$ cat src/rtl/relay_pkg.sv
// relay_pkg: shared types and constants for the latching relay sequencer.
//   state_t        FSM encoding used by relay_sched
//   SEL_324R/50R   relay position codes carried on req_sel / sel_out / relay_state
//   DEF_*_CYC      default pulse and settling-guard lengths at 22.1184 MHz
package relay_pkg;

    typedef enum logic [1:0] {
        ST_IDLE = 2'd0,
        ST_FIRE = 2'd1,
        ST_WAIT = 2'd2,
        ST_ACK  = 2'd3
    } state_t;

    localparam logic SEL_324R = 1'b0;
    localparam logic SEL_50R  = 1'b1;

    // 2^15-count driver pulse, plus ~100 us of contact settling.
    localparam int DEF_PULSE_CYC = 32768;
    localparam int DEF_GUARD_CYC = 2212;

endpackage

$ cat src/rtl/rr_arbiter.sv
// rr_arbiter: combinational round-robin grant.
//   req          in  NCH  request vector
//   rr           in  RW   priority pointer; search starts at this index
//   grant        out NCH  one-hot grant
//   grant_idx    out RW   index of the granted requester
//   grant_valid  out 1    at least one request is present
module rr_arbiter #(
    parameter int NCH = 4,
    parameter int RW  = (NCH > 1) ? $clog2(NCH) : 1
) (
    input  logic [NCH-1:0] req,
    input  logic [RW-1:0]  rr,
    output logic [NCH-1:0] grant,
    output logic [RW-1:0]  grant_idx,
    output logic           grant_valid
);

    int            c;
    logic [RW-1:0] idx;

    always_comb begin
        grant       = '0;
        grant_idx   = '0;
        grant_valid = 1'b0;
        c           = 0;
        idx         = '0;
        // Walk NCH positions starting at rr, wrapping; first hit wins.
        for (int i = 0; i < NCH; i++) begin
            c = int'(rr) + i;
            if (c >= NCH) c = c - NCH;
            idx = RW'(c);
            if (!grant_valid && req[idx]) begin
                grant_valid = 1'b1;
                grant_idx   = idx;
                grant[idx]  = 1'b1;
            end
        end
    end

endmodule

$ cat src/rtl/relay_sched.sv
// relay_sched: arbitrates relay-position requests and sequences one relay
// pulse at a time, tracking the known position of each latching relay.
//   clk, reset         system clock, synchronous active-high reset
//   req/req_sel/req_force  per-channel request, position, force-pulse
//   ack                one-cycle completion strobe to the served channel
//   busy               FSM not idle
//   gen_pulse/sel_out  start strobe and position select to each relay driver
//   relay_state/state_valid  last driven position and whether it is known
//
// state   | meaning
// --------+-----------------------------------------------------------
// ST_IDLE | waiting for a request; grants and decides skip vs pulse
// ST_FIRE | gen_pulse strobe out, sel_out already loaded; load counter
// ST_WAIT | pulse + guard down-count; sel_out frozen
// ST_ACK  | ack strobe out; advance round-robin pointer
module relay_sched
    import relay_pkg::*;
#(
    parameter int NCH       = 4,
    parameter int PULSE_CYC = DEF_PULSE_CYC,
    parameter int GUARD_CYC = DEF_GUARD_CYC
) (
    input  logic           clk,
    input  logic           reset,
    input  logic [NCH-1:0] req,
    input  logic [NCH-1:0] req_sel,
    input  logic [NCH-1:0] req_force,
    output logic [NCH-1:0] ack,
    output logic           busy,
    output logic [NCH-1:0] gen_pulse,
    output logic [NCH-1:0] sel_out,
    output logic [NCH-1:0] relay_state,
    output logic [NCH-1:0] state_valid
);

    localparam int RW    = (NCH > 1) ? $clog2(NCH) : 1;
    localparam int CNT_W = $clog2(PULSE_CYC + GUARD_CYC);
    localparam logic [CNT_W-1:0] CNT_LOAD = CNT_W'(PULSE_CYC + GUARD_CYC - 1);
    localparam logic [RW-1:0]    LAST_CH  = RW'(NCH - 1);

    state_t           state;
    logic [RW-1:0]    rr;
    logic [RW-1:0]    g_idx;
    logic [NCH-1:0]   g_oh;
    logic             g_sel;
    logic             pulsed;
    logic [CNT_W-1:0] cnt;

    logic [NCH-1:0]   arb_grant;
    logic [RW-1:0]    arb_idx;
    logic             arb_valid;

    rr_arbiter #(.NCH(NCH), .RW(RW)) u_arb (
        .req         (req),
        .rr          (rr),
        .grant       (arb_grant),
        .grant_idx   (arb_idx),
        .grant_valid (arb_valid)
    );

    always_ff @(posedge clk) begin
        if (reset) begin
            state       <= ST_IDLE;
            rr          <= '0;
            g_idx       <= '0;
            g_oh        <= '0;
            g_sel       <= SEL_324R;
            pulsed      <= 1'b0;
            cnt         <= '0;
            ack         <= '0;
            busy        <= 1'b0;
            gen_pulse   <= '0;
            sel_out     <= {NCH{SEL_324R}};
            relay_state <= {NCH{SEL_324R}};
            state_valid <= '0;
        end else begin
            ack       <= '0;
            gen_pulse <= '0;
            case (state)
                ST_IDLE: begin
                    if (arb_valid) begin
                        g_idx <= arb_idx;
                        g_oh  <= arb_grant;
                        g_sel <= req_sel[arb_idx];
                        busy  <= 1'b1;
                        // Latching relay already in the requested position: no pulse needed.
                        if (state_valid[arb_idx] && (relay_state[arb_idx] == req_sel[arb_idx])
                                && !req_force[arb_idx]) begin
                            pulsed <= 1'b0;
                            ack    <= arb_grant;
                            state  <= ST_ACK;
                        end else begin
                            pulsed           <= 1'b1;
                            sel_out[arb_idx] <= req_sel[arb_idx];
                            gen_pulse        <= arb_grant;
                            state            <= ST_FIRE;
                        end
                    end
                end
                ST_FIRE: begin
                    cnt   <= CNT_LOAD;
                    state <= ST_WAIT;
                end
                ST_WAIT: begin
                    if (cnt == '0) begin
                        ack   <= g_oh;
                        state <= ST_ACK;
                        // Position becomes known together with the completion strobe.
                        relay_state[g_idx] <= g_sel;
                        state_valid[g_idx] <= 1'b1;
                    end else begin
                        cnt <= cnt - 1'b1;
                    end
                end
                ST_ACK: begin
                    rr    <= (g_idx == LAST_CH) ? '0 : g_idx + 1'b1;
                    busy  <= 1'b0;
                    state <= ST_IDLE;
                end
                default: begin
                    busy  <= 1'b0;
                    state <= ST_IDLE;
                end
            endcase
        end
    end

endmodule

$ cat config.mk
export PLATFORM = asap7
export DESIGN_NAME = relay_sched
export DESIGN_NICKNAME = d
export VERILOG_FILES = /design/src/rtl/relay_pkg.sv /design/src/rtl/rr_arbiter.sv /design/src/rtl/relay_sched.sv
export SDC_FILE = /design/constraint.sdc
export NUM_CORES = 1
export LEC_CHECK = 0
export BUFFER_PORTS_ARGS = -buffer_cell BUFx2_ASAP7_75t_R
export CAP_MARGIN = 20
export CORE_ASPECT_RATIO = 1.1
export CORE_MARGIN = 1.2
export CORE_UTILIZATION = 58
export CORNER = WC
export DETAILED_ROUTE_END_ITERATION = 12
export MAX_ROUTING_LAYER = M5
export PLACE_DENSITY = 0.81
export SLEW_MARGIN = 10
export SYNTH_ARGS = -nofsm -noshare
export SYNTH_HDL_FRONTEND = slang
export SYNTH_SLANG_ARGS = --single-unit
export TNS_END_PERCENT = 10
$ cat constraint.sdc
# times in ps, capacitances in fF
create_clock -name clk -period 1010 [get_ports clk]
set_input_delay 101 -clock clk [delete_from_list [all_inputs] [get_ports clk]]
set_output_delay 101 -clock clk [all_outputs]
set_load 5 [all_outputs]
==> flow_summary.json, run 1 <==
{
  "cts_root_buffer": "BUFx2",
  "worstPathArrival_ps": 645,
  "multiInputGateArea_um2": 19.9,
  "yosys-top-cells-area": "DFFHQNx1 (37%), OA211x2 (5.9%), AOI21x1 (5.6%)",
  "p_int_w": 0.0000860,
  "rows": 30,
  "fin_crit_sh_pct": 58.1,
  "rsz0062_at_grt": "false",
  "postCtsSetupRepairBufs": 0,
  "grt-ovfl-total": 0,
  "slew_viol_final": 0,
  "seqPwrFrac_pct": 44.9,
  "area_growth_pct": 7.58,
  "critPathLaunchType": "flip-flop",
  "cts_tree": "built",
  "hold_viol": 0,
  "drt-initial-drc-count": 60,
  "netlist.area_leader.share_pct": 37.1,
  "outcome": "complete, no violations",
  "worstPathRequired_ps": 1069,
  "crit_fanout": 16,
  "async_flop_share_pct": 0,
  "critPathCaptureType": "flip-flop",
  "cts.repair.resized": 0,
  "ys_warn_count": 1,
  "worstMarginPinSlew_ps": 230,
  "r2r_cells": 7,
  "ff_latch_area_um2": 14.0,
  "peakVddDrop_v": 0.000914,
  "cts_inserted_buffers": 5,
  "synthTopCellsByCount": "DFFHQNx1 (48), INVx1 (39), NAND2x1 (22), AO21x1 (20), OA211x2 (19)",
  "n_antenna_cell": 0,
  "n_fill_cell": 323,
  "dieWidth_um": 10.1,
  "finalSetupViolCount": 0,
  "setup_tns_ps": 0,
  "via_per_inst": 6.65,
  "io_pins": 35,
  "relSlewSlack_pct": 28.2,
  "yosysMostFrequentCell": "DFFHQNx1",
  "cts.clk_slew.worst_paths_ps": 62,
  "p_leak_nw": 498,
  "synth.largest_area_cell": "DFFHQNx1",
  "power-per-cell-area_nw_per_um2": 3300,
  "clkSinkCount": 48,
  "place_hpwl_um": 452,
  "worstPathCellList": "AND3x4 -> AND3x1 -> AND4x1 -> AO21x1 -> NAND2x2 -> OA211x2 -> AOI211x1",
  "synth_area_um2": 37.7,
  "worst-path-buf-inv": 0,
  "via_count": 2528,
  "max_freq_mhz": 1700,
  "first_pass_iters": 3,
  "crit_type": "reg2reg",
  "synth-seq-cells": 48,
  "gp_congestion": 0.573,
  "insertion_delay_ps": 84,
  "ys_seq_area_share_pct": 37.1,
  "grt_start_max_net_pins": 24,
  "netSwitchingFraction_pct": 35.4,
  "start_util_pct": 61.1,
  "p_sw_w": 0.0000474,
  "path_delay_family": "simple AND/OR/NAND/NOR gates",
  "hold_ws_ps": 80.8,
  "grt_pass1_wl_um": 1040,
  "hold_depth": 2,
  "die-area_um2": 109,
  "critical_path_depth": 7,
  "place_area_um2": 39.9,
  "wl_um": 615,
  "clock-skew-final_ps": 8.76,
  "ys_dominant_reg_cell": "DFFHQNx1",
  "avgSynthCellArea_um2": 0.124,
  "power_w": 0.000134,
  "p_comb_share_pct": 39.4,
  "finalNetCount": 334,
  "slowest_delay_ps": 113,
  "clkPwrFrac_pct": 15.7,
  "drv_cap": 0,
  "cts_buffer_depth": 2,
  "fin_crit_ps": 587,
  "cts_hold_buf": 0,
  "synth_cell_type_count": 31,
  "ant_nets": 0,
  "core_um2": 61.7,
  "stdcell_area_um2": 40.5,
  "cts_max_level": 2,
  "drive_gt1_share_pct": 33.8,
  "drc": 0,
  "hold_path.class": "in2reg",
  "netlist_instances": 303,
  "syn_nets": 317,
  "wl_per_cell_um": 1.62,
  "cp_slowest_cell": "DFFHQNx1",
  "grt_pass1_vias": 2428,
  "grt_use_total_pct": 9.22,
  "die_height_um": 10.9,
  "portBuffers": 34
}
[power groups by stage]
stage	sequential (W)	combinational, W	clock [W]
global route	0.0000608	0.0000554	0.0000226
global placement	0.0000621	0.0000521	0
floorplan	0.0000607	0.0000506	0
finish	0.0000602	0.0000527	0.0000210
CTS	0.0000602	0.0000528	0.0000213
detailed placement	0.0000621	0.0000526	0
[metrics by stage]
| step | setup slack [ps] | util (%) | cells |
|---|---|---|---|
| floorplan | 494 | - | 303 |
| global placement | 427 | 64.7 | 373 |
| detailed placement | 421 | 64.7 | 373 |
| CTS | 422 | 65.7 | 380 |
| global route | 399 | 65.7 | 380 |
| finish | 423 | 65.7 | 380 |
[placed cells by master (no fill, tap or decap), drive strengths merged]
master / instances
AND2: 16
XOR2: 3
OR4: 1
OR3: 15
AO32: 1
AO221: 3
OA211: 19
NAND2: 23
NOR2: 10
OA21: 18
OAI21: 3
AOI221: 1
AND4: 5
DFFHQN: 48
XNOR2: 1
BUF: 41
AOI21: 18
INV: 40
AND3: 19
AO31: 1
OR2: 5
AO21: 21
NAND3: 1
AOI211: 7
[layer usage]
| metal | vias up | track usage, % | wire (um) |
|---|---|---|---|
| M1 | 1053 | - | - |
| M2 | 1336 | 17.1 | 257 |
| M3 | 121 | 13.4 | 286 |
| M4 | 18 | 1.95 | 53 |
| M5 | 0 | 2.16 | 17 |
| M6 | 0 | - | 0 |
| M7 | - | - | 0 |
[final cells by class]
cell class | instances | area share [%]
clock buffer | 7 | 1.58
inverter | 40 | 4.35
multi-input combinational | 191 | 49.1
sequential | 48 | 34.5
tap | 60 | 4.31
timing repair buffer | 34 | 6.11
[worst reg2reg max path: stages (launching register included)]
cell	delay, ps
DFFHQNx1	113
AND3x4	59
AND3x1	58
AND4x1	73
AO21x1	110
NAND2x2	55
OA211x2	73
AOI211x1	23
[logic make-up (layout without fill, tap and decap cells)]
| logic type | after synthesis | count (layout) | synth area share, % |
|---|---|---|---|
| DFF | 48 | 48 | 37.1 |
| and+or+nand+nor | 95 | 95 | 23.1 |
| buffers and inverters | 64 | 81 | 10.0 |
| xor gates and xnor gates | 4 | 4 | 1.70 |
| AOI/OAI and AO/OA | 92 | 92 | 28.0 |
[sequential cells by signal (all words and copies together) (netlist names)]
register     cells
cnt             16
ack              4
g_oh             4
gen_pulse        4
relay_state      4
sel_out          4
state_valid      4
g_idx            2
rr               2
state            2
busy             1
g_sel            1
[final timing paths]
check,startpoint,end,slack [ps]
setup / recovery,cnt[0],cnt[9],423
hold reg to reg,state_valid[2],state_valid[2],84
setup reg to reg,cnt[0],cnt[9],423
hold / removal,reset,state_valid[0],81
Note: power is estimated with default switching activity, not from simulation.
==> run 2: changes to the inputs <==
- clock period: 1010 -> 540 ps (I/O delays scaled with it)
==> run 2 against run 1 <==
Against the previous run: first-iteration DRC count decreased by 55%; register-to-register slack lost 410 ps; largest cell class unchanged; wire length is 5.0% higher; sequential power is 84% higher; largest power group unchanged; total power grew 89%; via count rose by 3.8%; cell area is 3.0% higher; flip-flop and latch count did not move; die area unchanged; clock skew is 0.60 ps lower.
==> flow_summary.json, run 2 (synthesis results as in run 1) <==
{
  "outcome": "complete, no violations",
  "slowest_delay_ps": 107,
  "drive_gt1_share_pct": 36.4,
  "grt_pass1_vias": 2384,
  "place_hpwl_um": 476,
  "final_common_cell": "BUFx2",
  "cts_hold_buf": 0,
  "area_growth_pct": 10.8,
  "power-per-cell-area_nw_per_um2": 6070,
  "worstPathRequired_ps": 603,
  "crit_type": "reg2reg",
  "finalNetCount": 348,
  "rsz0062_at_grt": "false",
  "clock-skew-final_ps": 8.15,
  "fin_crit_sh_pct": 97.6,
  "n_antenna_cell": 0,
  "die_height_um": 10.9,
  "dieWidth_um": 10.1,
  "largest_reg_flops": 16,
  "regMostFlops": "cnt",
  "grt_start_max_net_pins": 20,
  "die-area_um2": 109,
  "grt_pass1_wl_um": 1060,
  "wl_per_cell_um": 1.64,
  "cts_buffer_depth": 2,
  "hold_viol": 0,
  "p_leak_nw": 518,
  "drt-initial-drc-count": 27,
  "peakVddDrop_v": 0.00169,
  "start_util_pct": 61.1,
  "hold_path.class": "in2reg",
  "first_pass_iters": 4,
  "clkSinkCount": 48,
  "fin_crit_ps": 527,
  "slew_viol_final": 0,
  "final_util_pct": 67.7,
  "cp_slowest_cell": "DFFHQNx1",
  "insertion_delay_ps": 83,
  "finalSetupViolCount": 0,
  "ant_nets": 0,
  "ff_latch_area_um2": 14.0,
  "multiInputGateArea_um2": 20.1,
  "cts_tree": "built",
  "cts_max_level": 2,
  "reg2reg_setup_slack_ps": 13,
  "via_per_inst": 6.65,
  "critPathCaptureType": "flip-flop",
  "rows": 30,
  "crit_fanout": 15,
  "drv_cap": 0,
  "cts_inserted_buffers": 5,
  "cts.repair.resized": 0,
  "setup_tns_ps": 0,
  "cts.clk_slew.worst_paths_ps": 63,
  "path_delay_family": "simple AND/OR/NAND/NOR gates",
  "wl_um": 646,
  "grt_use_total_pct": 9.46,
  "worstPathArrival_ps": 590,
  "layout_common_cells": "BUFx2 (51), DFFHQNx1 (48), INVx1 (39)",
  "portBuffers": 34,
  "via_count": 2625,
  "max_freq_mhz": 1900,
  "n_fill_cell": 331,
  "drc": 0,
  "critPathLaunchType": "flip-flop",
  "worst-path-buf-inv": 1,
  "worstMarginPinSlew_ps": 159,
  "cts_root_buffer": "BUFx2",
  "core_um2": 61.7,
  "gp_congestion": 0.587,
  "postCtsSetupRepairBufs": 0,
  "worstPathCellList": "AND3x4 -> AND3x1 -> AND4x1 -> AO21x1 -> BUFx2 -> OA211x2 -> OA21x2",
  "relSlewSlack_pct": 50.4,
  "io_pins": 35,
  "grt-ovfl-total": 0
}
run 2: cell types whose count changed in the layout (fill, tap and decap cells not counted):
cell    change
BUFx4f      +1
BUFx10      -1
BUFx2      +11
XOR2x1      +1
BUFx6f      +1
BUFx3       +2
run 2: path summary, 6_finish.rpt:
kind                  start              to  depth (start not counted)
max                  cnt[1]         cnt[11]                          7
max reg2reg          cnt[1]         cnt[11]                          7
min reg2reg  state_valid[0]  state_valid[0]                          1
min                   reset        g_idx[0]                          3
run 2: metal layers:
layer | up-vias | wire (um) | GRT usage (%) | share of wire (%)
M7 | - | 0 | - | 0
M6 | 0 | 0 | - | 0
M3 | 125 | 304 | 13.4 | 47
M1 | 1082 | - | - | -
M2 | 1398 | 263 | 17.6 | 41
M4 | 20 | 62 | 2.77 | 9.6
M5 | 0 | 15 | 1.82 | 2.3
run 2: power by group:
group	leakage [nW]	internal [W]	switching (W)
clock	8.49	0.0000128	0.0000246
combinational	382	0.0000477	0.0000566
sequential	127	0.000101	0.00000982
total	518	0.000162	0.0000910
run 2: metrics by stage:
step / total power (W) / hold WS (ps) / instances / cell area (um2) / setup slack (ps)
3_5_place_dp: 0.000217 / 85.7 / 383 / 40.7 / 13.3
4_1_cts: 0.000252 / 24.9 / 391 / 41.3 / 1.27
5_1_grt: 0.000262 / 23.4 / 395 / 41.8 / 0.629
2_1_floorplan: 0.000208 / 81.1 / 303 / 37.7 / 27.3
3_3_place_gp: 0.000216 / 84.0 / 383 / 40.7 / 20.1
6_report: 0.000253 / 25.0 / 395 / 41.8 / 13.2
run 2: area by class of cell:
cell class                 count  share of cell area, %
tap                           60                   4.19
clock buffer                   8                   1.50
sequential                    48                   33.5
multi-input combinational    192                   48.1
inverter                      40                   4.22
timing repair buffer          47                   8.45
run 2: worst reg2reg max path, stage delays in order, from the launching register on:
cell,delay (ps)
DFFHQNx1,107
AND3x4,56
AND3x1,59
AND4x1,75
AO21x1,52
BUFx2,68
OA211x2,58
OA21x2,31
==> run 3: changes to the inputs <==
- CORE_ASPECT_RATIO: 1.1 -> 0.75
==> run 3 against run 2 <==
Against the previous run: first-iteration DRC count increased by 140%; clock power increased by 4%; cell area decreased by 1.3%; via count decreased by 0.30%; cell count decreased by 3.0%; register-to-register slack improved by 2 ps; highest routed layer unchanged; global-route usage decreased by 0.19 points; maximum frequency increased by 0.37%; worst setup slack improved by 2.0 ps; critical endpoint is now state[1].
==> flow_summary.json, run 3 (synthesis results as in run 1) <==
{
  "worstPathRequired_ps": 602,
  "worstMarginPinSlew_ps": 166,
  "cts_inserted_buffers": 5,
  "grt_use_m3_pct": 12.6,
  "wl_um": 638,
  "drt-initial-drc-count": 64,
  "peakVddDrop_v": 0.00168,
  "ant_nets": 0,
  "largest_reg_flops": 16,
  "rows": 25,
  "r2r-start": "rr[1]",
  "via_count": 2617,
  "p_leak_nw": 516,
  "ff_latch_area_um2": 14.0,
  "place_hpwl_um": 477,
  "regMostFlops": "cnt",
  "drive_gt1_share_pct": 36.6,
  "power-per-cell-area_nw_per_um2": 6150,
  "grt_start_max_net_pins": 23,
  "place_area_um2": 40.3,
  "via_per_inst": 6.83,
  "slew_viol_final": 0,
  "finalSetupViolCount": 0,
  "fin_crit_ps": 525,
  "grt_util_m2_pct": 18.5,
  "die-area_um2": 110,
  "multiInputGateArea_um2": 19.9,
  "grt_use_m4_pct": 2.35,
  "start_util_pct": 60.5,
  "portBuffers": 34,
  "final_common_cell": "BUFx2",
  "core_um2": 62.3,
  "clkSinkCount": 48,
  "drc": 0,
  "dieWidth_um": 11.7,
  "area_growth_pct": 9.40,
  "fin_crit_sh_pct": 97.2,
  "worstPathArrival_ps": 587,
  "n_fill_cell": 339,
  "drv_cap": 0,
  "setup_slack_ps": 15.2,
  "layout_common_cells": "BUFx2 (52), DFFHQNx1 (48), INVx1 (39)",
  "rsz0062_at_grt": "false",
  "critPathCaptureType": "flip-flop",
  "min-delay-start": "reset",
  "stdcell_area_um2": 41.2,
  "place_worst_setup_slack_ps": 1.33,
  "hold_ws_ps": 38.4,
  "wl_per_cell_um": 1.67,
  "final_util_pct": 66.2,
  "insertion_delay_ps": 82,
  "grt-ovfl-total": 0,
  "critPathLaunchType": "flip-flop",
  "grt_use_total_pct": 9.27,
  "crit_fanout": 14,
  "die_height_um": 9.38,
  "grt_pass1_vias": 2345,
  "finalNetCount": 347,
  "outcome": "complete, no violations",
  "cts_buffer_depth": 2,
  "hold_viol": 0,
  "max_freq_mhz": 1910,
  "cts_root_buffer": "BUFx2",
  "hold_path.class": "in2reg",
  "grt_pass1_wl_um": 1040,
  "crit_start": "rr[1]",
  "gp_congestion": 0.584,
  "cts_hold_buf": 0,
  "relSlewSlack_pct": 48.0,
  "setup_tns_ps": 0,
  "grt-busiest-layer": "M2",
  "cts.clk_slew.worst_paths_ps": 62,
  "clock-skew-final_ps": 8.44,
  "cts_tree": "built",
  "cts_max_level": 2,
  "first_pass_iters": 4,
  "n_antenna_cell": 0,
  "crit_type": "reg2reg",
  "io_pins": 35
}
[run 3: changes by cell type in the layout (fill, tap and decap cells not counted)]
cell / before / now
BUFx2: 51 / 52
XOR2x1: 1 / 0
BUFx3: 2 / 1
BUFx6f: 1 / 0
BUFx4f: 1 / 0
AO221x1: 3 / 2
AO221x2: 0 / 1
BUFx10: 0 / 1
[run 3: stage by stage]
stage / power [W] / std cells
2_1_floorplan: 0.000208 / 303
6_report: 0.000253 / 383
3_3_place_gp: 0.000216 / 372
3_5_place_dp: 0.000217 / 372
4_1_cts: 0.000253 / 380
5_1_grt: 0.000263 / 383
[run 3: cell type report]
type / count / share of cell area [%]
tap: 50 / 3.54
clock buffer: 7 / 1.56
inverter: 40 / 4.28
timing repair buffer: 47 / 8.35
multi-input combinational: 191 / 48.3
sequential: 48 / 33.9
[run 3: worst paths after layout]
path,depth (start not counted),slack [ps],to
worst max register to register,7,15,state[1]
worst min register to register,1,85,state_valid[0]
worst min-delay path,2,38,state_valid[3]
worst max-delay path,7,15,state[1]
[run 3: critical path, cell delays in order, from the launching register on]
cell      delay (ps)
DFFHQNx1         109
OA211x2           67
OAI21x1           53
AOI211x1          46
AO21x2            54
XOR2x2            86
AND3x1            49
OA211x2           38
[run 3: routing by layer]
metal	up-vias	wire, um
M1	1079	-
M2	1403	288
M3	119	282
M4	16	55
M5	0	11
M6	0	0
M7	-	0
[run 3: where the power goes]
| part | leakage (nW) | switching (W) | total [W] | internal [W] |
|---|---|---|---|---|
| Clock | 9.90 | 0.0000240 | 0.0000389 | 0.0000149 |
| Combinational | 379 | 0.0000561 | 0.000103 | 0.0000469 |
| Sequential | 127 | 0.00000967 | 0.000111 | 0.000101 |
| Total | 516 | 0.0000897 | 0.000253 | 0.000163 |
[run 3: timing repair]
| action | in CTS | in global routing |
|---|---|---|
| resized for setup | 0 | 1 |
| pin swaps | 0 | 1 |
| endpoints found under the setup margin | 5 | 5 |
| setup buffers | 1 | 3 |
